**src/rtl/dco_param.sv**
```systemverilog
// ---------------------------------------------------------------------------
// dco_param : parametrised digitally controlled oscillator for the ADPLL.
//
// The loop-filter word (magnitude plus sign) is scaled by the DCO gain,
// offset around a nominal threshold and clamped. The result is the
// half-period threshold. A free-running counter toggles o_dco_clk each time
// it reaches that threshold. Control updates are captured at any time and
// only applied at half-period boundaries, so the output never glitches.
//
// Optional feature macro: DCO_FRAC_EN
//   When defined, the bits shifted out of ctrl*kdco are accumulated at every
//   toggle. A carry stretches the next half-period by one cycle and a borrow
//   shortens it by one cycle, which gives fractional average periods.
//
// Parameters:
//   W      width of ctrl and kdco
//   TW     width of threshold, offset and half-period counter
//   KSHIFT right shift applied to ctrl*kdco (>= 1)
//   TMIN   smallest threshold the clamp allows (1 <= TMIN < 2^TW)
//
// Ports:
//   i_clk          system clock
//   i_reset_n      asynchronous active-low reset
//   i_en           oscillator enable
//   i_ctrl_valid   capture i_ctrl / i_ctrl_sign this cycle
//   i_ctrl         filter magnitude
//   i_ctrl_sign    1 = raise threshold (slower), 0 = lower threshold
//   i_kdco         DCO gain
//   i_thresh_val   nominal threshold
//   i_dco_offset   additive threshold offset
//   o_dco_clk      oscillator output
//   o_half_tick    one-cycle pulse on each o_dco_clk toggle
//   o_upd_ack      one-cycle pulse when a captured ctrl is applied
//   o_sat_hi       current threshold clamped at 2^TW-1
//   o_sat_lo       current threshold clamped at TMIN
//   o_running      oscillator is not idle
// ---------------------------------------------------------------------------
module dco_param #(
    parameter int W      = 8,
    parameter int TW     = 8,
    parameter int KSHIFT = 1,
    parameter int TMIN   = 1
) (
    input  logic          i_clk,
    input  logic          i_reset_n,
    input  logic          i_en,
    input  logic          i_ctrl_valid,
    input  logic [W-1:0]  i_ctrl,
    input  logic          i_ctrl_sign,
    input  logic [W-1:0]  i_kdco,
    input  logic [TW-1:0] i_thresh_val,
    input  logic [TW-1:0] i_dco_offset,
    output logic          o_dco_clk,
    output logic          o_half_tick,
    output logic          o_upd_ack,
    output logic          o_sat_hi,
    output logic          o_sat_lo,
    output logic          o_running
);

    localparam int PW = 2 * W;
    // Signed sum width: wide enough that thresh+offset+/-ph never wraps.
    localparam int SW = ((PW > TW) ? PW : TW) + 2;

    localparam logic signed [SW-1:0] S_MAX = {{(SW-TW){1'b0}}, {TW{1'b1}}};
    localparam logic signed [SW-1:0] S_MIN = SW'(TMIN);
    localparam logic [TW-1:0]        T_MAX = {TW{1'b1}};
    localparam logic [TW-1:0]        T_MIN = TW'(TMIN);

    typedef enum logic [1:0] {
        IDLE = 2'd0,
        RUN  = 2'd1,
        STOP = 2'd2
    } state_t;

    state_t         r_state;
    state_t         w_state_next;
    logic [TW-1:0]  r_counter;
    logic [TW-1:0]  w_counter_next;
    logic [W-1:0]   r_ctrl_p;
    logic           r_sign_p;
    logic           r_dirty;
    logic           w_dirty_next;
    logic [TW-1:0]  r_thresh_q;
    logic [TW-1:0]  w_thresh_next;
    logic           r_dco;
    logic           w_dco_next;
    logic           r_half_tick;
    logic           w_half_next;
    logic           r_upd_ack;
    logic           w_ack_next;
    logic           r_sat_hi;
    logic           w_sat_hi_next;
    logic           r_sat_lo;
    logic           w_sat_lo_next;
    logic           w_apply;
    logic           w_toggle;

    logic [PW-1:0]        w_prod;
    logic [PW-1:0]        w_ph;
    logic [SW-1:0]        w_base;
    logic [SW-1:0]        w_phx;
    logic signed [SW-1:0] w_sum;
    logic                 w_hi_next;
    logic                 w_lo_next;
    logic [TW-1:0]        w_t_next;
    logic [TW-1:0]        w_t_toggle;

    // Threshold candidate, always derived from the registered control word so
    // that it only reaches r_thresh_q at a load event.
    assign w_prod = {{W{1'b0}}, r_ctrl_p} * {{W{1'b0}}, i_kdco};
    assign w_ph   = w_prod >> KSHIFT;
    assign w_base = SW'(i_thresh_val) + SW'(i_dco_offset);
    assign w_phx  = SW'(w_ph);
    assign w_sum  = r_sign_p ? $signed(w_base + w_phx) : $signed(w_base - w_phx);

    assign w_hi_next = (w_sum > S_MAX);
    assign w_lo_next = (w_sum < S_MIN);
    assign w_t_next  = w_hi_next ? T_MAX :
                       w_lo_next ? T_MIN : w_sum[TW-1:0];

`ifdef DCO_FRAC_EN
    logic [KSHIFT-1:0] r_frac_acc;
    logic [KSHIFT-1:0] w_frac_next;
    logic [KSHIFT:0]   w_frac_add;
    logic [KSHIFT:0]   w_frac_sub;

    assign w_frac_add = {1'b0, r_frac_acc} + {1'b0, w_prod[KSHIFT-1:0]};
    assign w_frac_sub = {1'b0, r_frac_acc} - {1'b0, w_prod[KSHIFT-1:0]};

    // A carry (or borrow) out of the accumulator nudges the half-period that
    // starts at this toggle by one cycle, still honouring the clamp limits.
    always_comb begin
        w_t_toggle = w_t_next;
        if (r_sign_p && w_frac_add[KSHIFT] && (w_t_next != T_MAX))
            w_t_toggle = w_t_next + TW'(1);
        else if (!r_sign_p && w_frac_sub[KSHIFT] && (w_t_next > T_MIN))
            w_t_toggle = w_t_next - TW'(1);
    end

    // Accumulator restarts from zero whenever the oscillator goes idle.
    always_comb begin
        w_frac_next = r_frac_acc;
        if (w_state_next == IDLE)
            w_frac_next = '0;
        else if (w_toggle)
            w_frac_next = r_sign_p ? w_frac_add[KSHIFT-1:0] : w_frac_sub[KSHIFT-1:0];
    end

    always_ff @(posedge i_clk or negedge i_reset_n) begin
        if (!i_reset_n)
            r_frac_acc <= '0;
        else
            r_frac_acc <= w_frac_next;
    end
`else
    assign w_t_toggle = w_t_next;
`endif

    // Next-state logic. Every load of r_thresh_q also refreshes the
    // saturation flags so they always describe the active threshold.
    always_comb begin
        w_state_next   = r_state;
        w_counter_next = r_counter;
        w_dco_next     = r_dco;
        w_thresh_next  = r_thresh_q;
        w_sat_hi_next  = r_sat_hi;
        w_sat_lo_next  = r_sat_lo;
        w_half_next    = 1'b0;
        w_ack_next     = 1'b0;
        w_apply        = 1'b0;
        w_toggle       = 1'b0;
        w_dirty_next   = i_ctrl_valid ? 1'b1 : r_dirty;

        case (r_state)
            IDLE: begin
                w_counter_next = '0;
                w_dco_next     = 1'b0;
                w_apply        = 1'b1;
                if (i_en) begin
                    w_state_next  = RUN;
                    w_thresh_next = w_t_next;
                    w_sat_hi_next = w_hi_next;
                    w_sat_lo_next = w_lo_next;
                end
            end
            RUN, STOP: begin
                if ((r_state == RUN) && !i_en && !r_dco) begin
                    // Output already low: stop straight away.
                    w_state_next   = IDLE;
                    w_counter_next = '0;
                    w_dco_next     = 1'b0;
                end else begin
                    w_counter_next = r_counter + TW'(1);
                    w_state_next   = i_en ? RUN : STOP;
                    if (r_counter >= r_thresh_q) begin
                        w_toggle       = 1'b1;
                        w_apply        = 1'b1;
                        w_dco_next     = ~r_dco;
                        w_half_next    = 1'b1;
                        w_counter_next = '0;
                        w_thresh_next  = w_t_toggle;
                        w_sat_hi_next  = w_hi_next;
                        w_sat_lo_next  = w_lo_next;
                        // Disabled while high: this toggle is the falling
                        // edge that finishes the clean stop.
                        if (!i_en && r_dco)
                            w_state_next = IDLE;
                    end
                end
            end
            default: begin
                w_state_next   = IDLE;
                w_counter_next = '0;
                w_dco_next     = 1'b0;
            end
        endcase

        // A capture arriving in the same cycle as an apply stays pending.
        if (w_apply && r_dirty) begin
            w_ack_next   = 1'b1;
            w_dirty_next = i_ctrl_valid;
        end
    end

    // State and datapath registers.
    always_ff @(posedge i_clk or negedge i_reset_n) begin
        if (!i_reset_n) begin
            r_state     <= IDLE;
            r_counter   <= '0;
            r_ctrl_p    <= '0;
            r_sign_p    <= 1'b0;
            r_dirty     <= 1'b0;
            r_thresh_q  <= '0;
            r_dco       <= 1'b0;
            r_half_tick <= 1'b0;
            r_upd_ack   <= 1'b0;
            r_sat_hi    <= 1'b0;
            r_sat_lo    <= 1'b0;
        end else begin
            r_state     <= w_state_next;
            r_counter   <= w_counter_next;
            r_dirty     <= w_dirty_next;
            r_thresh_q  <= w_thresh_next;
            r_dco       <= w_dco_next;
            r_half_tick <= w_half_next;
            r_upd_ack   <= w_ack_next;
            r_sat_hi    <= w_sat_hi_next;
            r_sat_lo    <= w_sat_lo_next;
            if (i_ctrl_valid) begin
                r_ctrl_p <= i_ctrl;
                r_sign_p <= i_ctrl_sign;
            end
        end
    end

    assign o_dco_clk   = r_dco;
    assign o_half_tick = r_half_tick;
    assign o_upd_ack   = r_upd_ack;
    assign o_sat_hi    = r_sat_hi;
    assign o_sat_lo    = r_sat_lo;
    assign o_running   = (r_state != IDLE);

endmodule

```
**config.mk**
```make
export PLATFORM = asap7
export DESIGN_NAME = dco_param
export DESIGN_NICKNAME = d
export VERILOG_FILES = /design/src/rtl/dco_param.sv
export SDC_FILE = /design/constraint.sdc
export NUM_CORES = 1
export LEC_CHECK = 0
export BUFFER_PORTS_ARGS = -buffer_cell BUFx2_ASAP7_75t_R
export CORE_MARGIN = 2.5
export CORE_UTILIZATION = 56
export CORNER = BC
export CTS_BUF_LIST = BUFx16f_ASAP7_75t_R
export CTS_CLUSTER_DIAMETER = 20
export CTS_CLUSTER_SIZE = 40
export DETAILED_ROUTE_END_ITERATION = 8
export PLACE_DENSITY_LB_ADDON = 0.05
export RECOVER_POWER = 50
export SYNTH_ARGS = -nofsm -noshare
export SYNTH_HDL_FRONTEND = slang
export SYNTH_SLANG_ARGS = --single-unit
```
**constraint.sdc**
```tcl
# times in ps, capacitances in fF
create_clock -name i_clk -period 540 [get_ports i_clk]
set_clock_uncertainty 5 [all_clocks]
set_input_delay 27 -clock i_clk [delete_from_list [all_inputs] [get_ports i_clk]]
set_output_delay 27 -clock i_clk [all_outputs]
set_load 5 [all_outputs]
```
==> flow_summary_export.csv, run 1 <==
group,metric,value,unit
outcome,status,"finished, violations left",
outcome,violations,"setup timing",
global_route,grt_pass1_vias,5331,
sta,rsz0062_at_grt,"true",
global_route,grt_pass1_wl,2383,um
routing,vias,5526,
floorplanning,die_y,16.49,um
cells_and_area,utilization,0.7095,
routing,wl_m2,509,um
cells_and_area,syn2layout_area_growth,21.52,%
yosys,synth-compound-area-share,0.1949,
yosys,synthFlopType,"DFFASRHQNx1",
pwr,switching_power,610.7,uW
cells_and_area,mostFrequentLayoutCell,"BUFx3",
routing,drt_wl_total,1428,um
pwr,power.density,16530,nW/um2
floorplanning,dieWidth,16.49,um
placed_design,place_hpwl,1246,um
routing,wl_m3,758,um
sta,slew_headroom,0.6497,
floorplanning,ioPinCount,43,
clock_network,cts_sinks,33,
clock_network,cts_buffers,5,
cells_and_area,final_nets,833,
cells_and_area,regArea,12.51,um2
pwr,ir_drop,6.342,mV
cells_and_area,multi_input_comb_area,55.86,um2
setup_path,rr_worst_depth,24,
yosys,synth_cell_types,51,
clock_network,hold_buffers,0,
pwr,power.total,1.486,mW
sta,setup_viol,10,
yosys,synth_area_per_cell,0.1237,um2
clock_network,htreeDepth,2,
routing,drcViolationCount,0,
yosys,synth_comb_area_leader,"simple AND/OR/NAND/NOR gates",
sta,fmax,1735,MHz
routing,via_per_inst,6.563,
sta,final_max_slew_viol_count,0,
yosys,synthSimpleGateAreaFrac,0.2455,
sta,final.min_clock_period,576.4,ps
setup_path,critPathCaptureType,"flop",
global_route,grt.overflow.total,0,
clock_network,clkTransAtPathRegs,9,ps
sta,post-route-period-util,1.067,
floorplanning,die_area,272.1,um2
setup_path,arrival,597,ps
yosys,synthAdderAreaFrac,0.1659,
job,max_cap_violations,0,
global_route,grt_max_degree,34,
hold_path,hold_class,"input port to flop",
yosys,synthCells,598,
setup_path,critPathKind,"flop to flop",
pwr,total_leakage_power,60.66,nW
yosys,synth_seq_cells,33,
pwr,swShare,0.4108,
yosys,yosysSeqAreaShare,0.1691,
global_route,grt_usage,0.06474,
routing,antenna_left,0,
placed_design,io_buffer_count,42,
sta,setup_slack,-36.40,ps
floorplanning,start_util,0.5839,
yosys,synth_area,73.99,um2
pwr,clkPwrFrac,0.086,
clock_network,cts_tree,"done",
sta,worstMarginPinSlew,112.1,ps
placed_design,place_ws,-48.92,ps
clock_network,cts-root-buf,"BUFx16f",
sta,finalHoldViolCount,0,
clock_network,clock_latency,32,ps
routing,wl_m4,114,um
routing,drtPass1Iterations,4,
hold_path,whs_path_depth,2,
setup_path,worstSetupStartpointType,"flop",
setup_path,crit_fanout,5,
cells_and_area,fillers,695,
cells_and_area,final_cell_mix,"94 x BUFx3, 93 x INVx1, 76 x AND2x2",
cells_and_area,diodes,0,
cells_and_area,drive_gt1_frac,0.5355,
floorplanning,core_area,126.7,um2
yosys,async_flop_share,1.000,
setup_path,required,561,ps
floorplanning,rows,41,
routing,wl_per_cell,1.696,um
yosys,synth_xor_xnor_area_share,0.1454,
clock_network,cts_buffer_depth,2,
routing,drt_iter0_markers,126,
yosys,synth_warnings,1,
placed_design,place_congestion,0.5260,
sta,tns,-338.2,ps
pwr,power_frac_seq,0.069,
pwr,power_frac_comb,0.845,
pwr,p_int,875.7,uW
==> cells by family (layout without fill, tap and decap cells) <==
logic type	after synthesis	after routing
xor+xnor	67	67
other cells	1	33
buf+inv	113	243
fa+ha+maj	73	73
compound gates	113	113
flops	33	33
simple gates	198	198
==> critical path, cell delays in order, from the launching register on <==
cell	delay (ps)
DFFASRHQNx1	45
BUFx3	20
INVx5	6
AND2x4	14
FAx1	31
BUFx3	19
XOR2x2	25
FAx1	40
FAx1	25
FAx1	26
INVx1	15
FAx1	24
XNOR2x2	26
XNOR2x2	26
OA211x2	22
AO21x1	18
INVx2	7
OA21x2	16
OA21x2	18
OR3x1	12
AND3x1	18
XOR2x2	20
OR4x1	29
OR3x2	32
AO221x2	26
==> per-layer routing <==
metal	up-vias	GRT usage
M4	34	0.01771
M1	2183	-
M3	244	0.1437
M5	2	0.01266
M2	3063	0.1371
M7	-	0
M6	0	0
==> path summary, 6_finish.rpt <==
| check | from | to | slack [ps] |
|---|---|---|---|
| setup / recovery | r_ctrl_p[0] | r_thresh_q[2] | -36 |
| hold / removal | i_ctrl[2] | r_ctrl_p[2] | 2 |
| setup reg to reg | r_ctrl_p[0] | r_thresh_q[2] | -36 |
| hold reg to reg | r_dirty | o_upd_ack | 34 |
| max in group asynchronous | i_reset_n | r_ctrl_p[0] | 500 |
| min in group asynchronous | i_reset_n | r_counter[5] | 8 |
==> registers in the layout, indices dropped and copies added (netlist names) <==
signal and count:
o_dco_clk 1, o_half_tick 1, o_sat_hi 1, o_sat_lo 1
o_upd_ack 1, r_counter 8, r_ctrl_p 8, r_dirty 1
r_sign_p 1, r_state 2, r_thresh_q 8
==> timing repair <==
action / in CTS / in global routing
pin swaps: 24 / 30
hold endpoints to repair: 0 / 0
endpoints found under the setup margin: 10 / 10
gates resized for setup: 4 / 2
setup buffers: 3 / 4
==> power groups by stage <==
stage	Combinational [mW]	Clock (mW)	Sequential (mW)
after floorplan	0.977	0	0.101
after global placement	1.21	0	0.103
after detailed placement	1.23	0	0.103
after CTS	1.25	0.129	0.102
after global routing	1.30	0.133	0.103
final	1.26	0.129	0.102
==> stage by stage <==
stage | cell area (um2) | cells | hold WS [ps]
5_1_grt | 89.91 | 842 | 1.528
2_1_floorplan | 75.45 | 630 | 5.097
3_3_place_gp | 87.31 | 827 | 33.86
3_5_place_dp | 87.31 | 827 | 34.08
4_1_cts | 89.54 | 838 | 1.535
6_report | 89.91 | 842 | 2.244
==> layout make-up <==
| type | count | area share |
|---|---|---|
| Clock buffer | 5 | 0.01784 |
| Clock inverter | 3 | 0.001946 |
| Inverter | 97 | 0.04848 |
| Multi-Input combinational cell | 451 | 0.6212 |
| Sequential cell | 33 | 0.1391 |
| Tap cell | 82 | 0.02659 |
| Tie cell | 33 | 0.01605 |
| Timing Repair Buffer | 138 | 0.1287 |
==> synthesized netlist by cell type, drive strengths merged (4+ instances only) <==
library cell  number  area [um2]
AND2              78       6.823
AND3              19       1.662
AND4               6      0.6269
AO21              34       2.974
AO211              8       1.866
AO221              5      0.7727
AOI221             4      0.8165
BUF               16       1.502
DFFASRHQN         33       12.51
FA                37       7.552
INV               97       4.316
MAJ               36       4.724
NAND2             20       1.750
NOR2              29       2.537
NOR3               6      0.9623
OA21              19       1.939
OA211             17       1.983
OAI21              6      0.6998
OR2               15       1.341
OR3               17       1.502
OR4                4      0.4082
XNOR2             51       8.194
XOR2              16       2.566
Note: power is estimated with default switching activity, not from simulation.
==> inputs of run 2 (changes only) <==
CORE_UTILIZATION = 62   (was 56)
clock period = 585 ps   (was 540 ps; I/O delays follow)
==> run 2 against run 1 <==
The run now ends clean. Sequential share of layout area up 0.70 points. Setup slack better by 37 ps. Sequential cell count unchanged. Cell count down 6.3%. Critical endpoint unchanged. Non-clock buffer count down 49.
==> flow_summary_export.csv, run 2 (synthesis gave the netlist of run 1 again) <==
group,metric,value,unit
outcome,status,"completed",
setup_path,worstSetupStartpoint,"r_ctrl_p[1]",
cells_and_area,syn2layout_area_growth,15.69,%
cells_and_area,multi_input_comb_area,55.86,um2
hold_path,hold_class,"input port to flop",
sta,final.min_clock_period,584.2,ps
cells_and_area,drive_gt1_frac,0.5007,
cells_and_area,reg.largest.list,"r_counter x8, r_ctrl_p x8, r_thresh_q x8",
routing,via_per_inst,6.776,
pwr,ir_drop,9.619,mV
floorplanning,start_util,0.6474,
routing,wl_per_cell,1.764,um
global_route,grt_pass1_vias,5054,
cells_and_area,final_nets,784,
hold_path,whs_path_depth,2,
setup_path,required,605,ps
clock_network,htreeDepth,2,
floorplanning,ioPinCount,43,
setup_path,critPathCaptureType,"flop",
clock_network,clock_latency,32,ps
routing,drcViolationCount,0,
floorplanning,rows,39,
cells_and_area,fillers,583,
placed_design,io_buffer_count,42,
routing,drt_wl_total,1392,um
cells_and_area,utilization,0.7489,
routing,antenna_left,0,
clock_network,cts_buffer_depth,2,
global_route,grt_usage,0.06634,
setup_path,rr_worst_depth,21,
setup_path,r2r_end,"r_thresh_q[2]",
sta,post-route-period-util,0.9987,
clock_network,cts_buffers,5,
sta,setup_viol,0,
placed_design,place_ws,-13.52,ps
setup_path,arrival,604,ps
clock_network,cts_sinks,33,
sta,worstMarginPinSlew,109.6,ps
cells_and_area,regArea,12.51,um2
job,max_cap_violations,0,
routing,drtPass1Iterations,4,
floorplanning,dieWidth,15.92,um
placed_design,place_congestion,0.5309,
sta,fmax,1712,MHz
global_route,grt_max_degree,34,
floorplanning,die_area,253.6,um2
clock_network,cts_tree,"done",
clock_network,cts-root-buf,"BUFx16f",
floorplanning,core_area,114.3,um2
setup_path,rr_startpoint,"r_ctrl_p[1]",
cells_and_area,diodes,0,
routing,vias,5346,
sta,setup_slack,0.7616,ps
routing,drt_iter0_markers,93,
global_route,grt.overflow.total,0,
sta,slew_headroom,0.6576,
clock_network,clkTransAtPathRegs,8,ps
floorplanning,die_y,15.92,um
setup_path,endpoint,"r_thresh_q[2]",
sta,hold_ws,5.177,ps
global_route,grt_pass1_wl,2284,um
clock_network,hold_buffers,0,
pwr,power.density,14920,nW/um2
sta,rsz0062_at_grt,"true",
setup_path,critPathKind,"flop to flop",
pwr,total_leakage_power,56.87,nW
placed_design,place_hpwl,1196,um
pwr,power.total,1.277,mW
setup_path,crit_fanout,5,
cells_and_area,final_cell_mix,"95 x INVx1, 76 x AND2x2, 50 x XNOR2x2",
sta,finalHoldViolCount,0,
sta,final_max_slew_viol_count,0,
setup_path,regToRegSetupSlack,0.8,ps
setup_path,worstSetupStartpointType,"flop",
cells_and_area,mostFrequentLayoutCell,"INVx1",
## run 2: changes by cell type in the layout (fill, tap and decap cells not counted)
| cell | previous run | this run |
|---|---|---|
| INVx1 | 93 | 95 |
| BUFx3 | 94 | 43 |
| INVx2 | 5 | 3 |
| BUFx6f | 2 | 4 |
## run 2: repair_timing
action	4_1_cts	5_1_grt
setup buffers	6	1
endpoints found under the setup margin	10	10
pin swaps	15	7
resized for setup	1	3
## run 2: routing by layer
layer  wire length (um)  GRT usage  part of all wire
M4                  113    0.01644             0.081
M3                  744     0.1480              0.53
M2                  484     0.1400              0.35
M7                    0          0                 0
M5                   49    0.01386             0.035
M6                    0          0                 0
## run 2: critical path, cell delays in order (launching register included)
cell	delay (ps)
DFFASRHQNx1	51
NOR2x1	14
AND3x1	24
FAx1	45
XOR2x2	32
FAx1	44
FAx1	25
FAx1	25
INVx1	13
FAx1	24
XNOR2x2	26
XNOR2x2	26
BUFx6f	14
XNOR2x2	22
NAND2x1	11
OR3x1	24
OA21x2	22
OA221x2	26
OR2x2	17
AO221x1	25
OR3x2	32
AO221x2	26
## run 2: worst min path at each step
| stage | slack, ps | to | startpoint |
|---|---|---|---|
| after detailed placement | 35 | o_upd_ack | r_dirty |
| after CTS | 4 | r_ctrl_p[1] | i_ctrl[1] |
| final | 5 | r_ctrl_p[1] | i_ctrl[1] |
| after global placement | 34 | o_upd_ack | r_dirty |
| after floorplan | 7 | o_dco_clk | i_reset_n |
| after global routing | 5 | r_ctrl_p[1] | i_ctrl[1] |
## run 2: where the power goes
group,leakage [nW],switching [mW],internal [mW]
Combinational,51.4,0.496,0.569
Clock,1.73,0.0386,0.0794
Sequential,3.71,0.00948,0.0847
## run 2: stage by stage
step,TNS (ps),area [um2],std cells
5_1_grt,-131.6,85.60,789
3_5_place_dp,-87.22,83.02,774
4_1_cts,0,85.38,788
6_report,0,85.60,789
2_1_floorplan,-260.5,75.45,630
3_3_place_gp,-15.54,83.02,774
## run 2: final cells by class
cell class | instances | share of cell area
Sequential cell | 33 | 0.1461
Inverter | 97 | 0.05059
Clock buffer | 5 | 0.01874
Multi-Input combinational cell | 451 | 0.6525
Timing Repair Buffer | 89 | 0.08653
Clock inverter | 3 | 0.002044
Tap cell | 78 | 0.02657
Tie cell | 33 | 0.01686
==> inputs of run 3 (changes only) <==
GPL_TIMING_DRIVEN = 0   (was not set)
==> run 3 against run 2 <==
The flow now finishes with violations (setup timing). Combinational power is essentially flat. Sequential share of layout area shrank 0.067 points. Via count grew 1.2%. Non-clock buffer count is the same. Clock-buffer cell count is the same. Setup slack lost 5.5 ps. Sequential cell count is the same. Register-to-register slack lost 6 ps. Global-route usage grew 0.12 points. First-iteration DRC count grew 44%. Final area grew 0.46%. Maximum frequency shrank 0.93%.
==> flow_summary_export.csv, run 3 (synthesis gave the netlist of run 1 again) <==
group,metric,value,unit
outcome,status,"finished, violations left",
outcome,violations,"setup timing",
sta,post-route-period-util,1.008,
global_route,grt.overflow.total,0,
cells_and_area,fillers,589,
pwr,ir_drop,9.443,mV
setup_path,crit_buf_inv,3,
routing,drt_wl_total,1426,um
floorplanning,core_area,114.3,um2
setup_path,crit_top_cell,"FAx1",
placed_design,place_area,80.57,um2
floorplanning,die_area,253.6,um2
routing,drcViolationCount,0,
routing,wl_m3,764,um
routing,wl_per_cell,1.807,um
sta,rsz0062_at_grt,"true",
routing,vias,5410,
setup_path,max_stage_delay,50,ps
sta,final_max_slew_viol_count,0,
placed_design,place_congestion,0.5450,
routing,antenna_left,0,
routing,wl_m4,118,um
placed_design,place_ws,-85.65,ps
clock_network,cts_sinks,33,
clock_network,clock_latency,31,ps
global_route,grt_pass1_vias,5188,
setup_path,path_cells,"INVx2 > AND2x2 > FAx1 > XOR2x2 > FAx1 > INVx1 > FAx1 > INVx1 > FAx1 > MAJx2 > OA21x2 > OR2x2 > XNOR2x2 > AND2x2 > OR3x1 > OA21x2 > OA221x2 > OR2x2 > AO221x1 > OR3x2 > AO221x2",
job,max_cap_violations,0,
setup_path,slowest_stage,"FAx1",
sta,setup_viol,3,
sta,tns,-12.19,ps
cells_and_area,drive_gt1_frac,0.5091,
cells_and_area,diodes,0,
placed_design,place_hpwl,1158,um
sta,worstMarginPinSlew,130.0,ps
sta,slew_headroom,0.5938,
floorplanning,ioPinCount,43,
cells_and_area,final_nets,784,
clock_network,clkTransAtPathRegs,8,ps
setup_path,critPathKind,"flop to flop",
global_route,grt_max_degree,34,
clock_network,htreeDepth,2,
setup_path,required,605,ps
global_route,grt_usage,0.06757,
routing,drt_iter0_markers,134,
cells_and_area,final_cell_mix,"90 x INVx1, 73 x AND2x2, 51 x BUFx2",
setup_path,worstSetupStartpointType,"flop",
pwr,power_frac_comb,0.834,
setup_path,arrival,610,ps
clock_network,cts_buffer_depth,2,
cells_and_area,fin_area,85.99,um2
setup_path,crit_fanout,9,
pwr,switching_power,539.6,uW
floorplanning,start_util,0.6474,
sta,setup_slack,-4.743,ps
floorplanning,dieWidth,15.92,um
routing,drtPass1Iterations,4,
hold_path,hold_class,"input port to flop",
pwr,clkPwrFrac,0.092,
pwr,total_leakage_power,57.23,nW
clock_network,cts_tree,"done",
routing,wl_m2,496,um
floorplanning,die_y,15.92,um
setup_path,critPathCaptureType,"flop",
clock_network,cts_buffers,5,
sta,final.min_clock_period,589.7,ps
sta,finalHoldViolCount,0,
routing,via_per_inst,6.857,
pwr,p_int,728.1,uW
pwr,power.density,14740,nW/um2
floorplanning,rows,39,
placed_design,io_buffer_count,39,
clock_network,cts-root-buf,"BUFx16f",
cells_and_area,utilization,0.7524,
sta,fmax,1696,MHz
cells_and_area,syn2layout_area_growth,16.22,%
global_route,grt_pass1_wl,2348,um
cells_and_area,reg.largest.list,"r_counter x8, r_ctrl_p x8, r_thresh_q x8",
setup_path,cpLargestDelayFamily,"adder cells",
pwr,power_frac_seq,0.073,
cells_and_area,mostFrequentLayoutCell,"INVx1",
pwr,swShare,0.4257,
clock_network,hold_buffers,0,
==> run 3: cell count changes in the layout (fill, tap and decap cells not counted), moves of 2 or more <==
cell / change
BUFx3: -11
BUFx2: +9
INVx1: -5
INVx2: +4
AND2x2: -3
AND2x4: +3
INVx6: +2
==> run 3: final timing paths <==
path	start	to	slack (ps)	depth (start not counted)
setup / recovery	r_ctrl_p[3]	r_thresh_q[2]	-5	21
max in group asynchronous	i_reset_n	r_ctrl_p[4]	539	1
min in group asynchronous	i_reset_n	r_counter[6]	11	1
hold reg to reg	r_dirty	o_upd_ack	36	1
setup reg to reg	r_ctrl_p[3]	r_thresh_q[2]	-5	21
hold / removal	i_ctrl[2]	r_ctrl_p[2]	6	2
==> run 3: layout make-up <==
type	count	area, um2	area share
tie	33	1.443	0.01679
tap	78	2.274	0.02645
buffer	15	1.356	0.01577
clock buffer	5	1.604	0.01865
sequential	33	12.51	0.1455
timing repair buffer	74	6.007	0.06985
clock inverter	3	0.1750	0.002035
inverter	97	4.476	0.05205
multi-input combinational	451	56.15	0.6529
==> run 3: routing by layer <==
| layer | up-vias | GRT usage | part of all wire |
|---|---|---|---|
| M1 | 2084 | - | - |
| M2 | 3019 | 0.1440 | 0.35 |
| M3 | 272 | 0.1522 | 0.54 |
| M4 | 35 | 0.01582 | 0.083 |
| M5 | 0 | 0.01163 | 0.032 |
| M6 | 0 | 0 | 0 |
| M7 | - | 0 | 0 |
==> run 3: worst register-to-register path, stage by stage (launching register included) <==
cell	delay, ps
DFFASRHQNx1	47
INVx2	19
AND2x2	20
FAx1	43
XOR2x2	33
FAx1	31
INVx1	13
FAx1	50
INVx1	16
FAx1	28
MAJx2	22
OA21x2	17
OR2x2	15
XNOR2x2	32
AND2x2	20
OR3x1	21
OA21x2	22
OA221x2	26
OR2x2	17
AO221x1	25
OR3x2	32
AO221x2	29
==> run 3: power by group through the flow <==
stage	clock (mW)	combinational [mW]	sequential, mW
2_1_floorplan	0	0.902	0.0928
3_3_place_gp	0	0.965	0.0940
3_5_place_dp	0	0.976	0.0943
4_1_cts	0.118	1.04	0.0931
5_1_grt	0.120	1.10	0.0938
6_report	0.117	1.06	0.0931
==> run 3: what timing repair did <==
item	in CTS	in global routing
setup buffers	29	5
endpoints found under the setup margin	10	10
pin swaps	34	17
gates resized for setup	16	4
cloned	1	0
==> run 3: through the flow <==
| stage | power, mW | hold WS [ps] | instances |
|---|---|---|---|
| floorplan | 0.9949 | 7.347 | 630 |
| global placement | 1.059 | 34.68 | 747 |
| detailed placement | 1.070 | 35.32 | 747 |
| CTS | 1.255 | 4.846 | 784 |
| global route | 1.313 | 4.961 | 789 |
| finish | 1.268 | 5.562 | 789 |
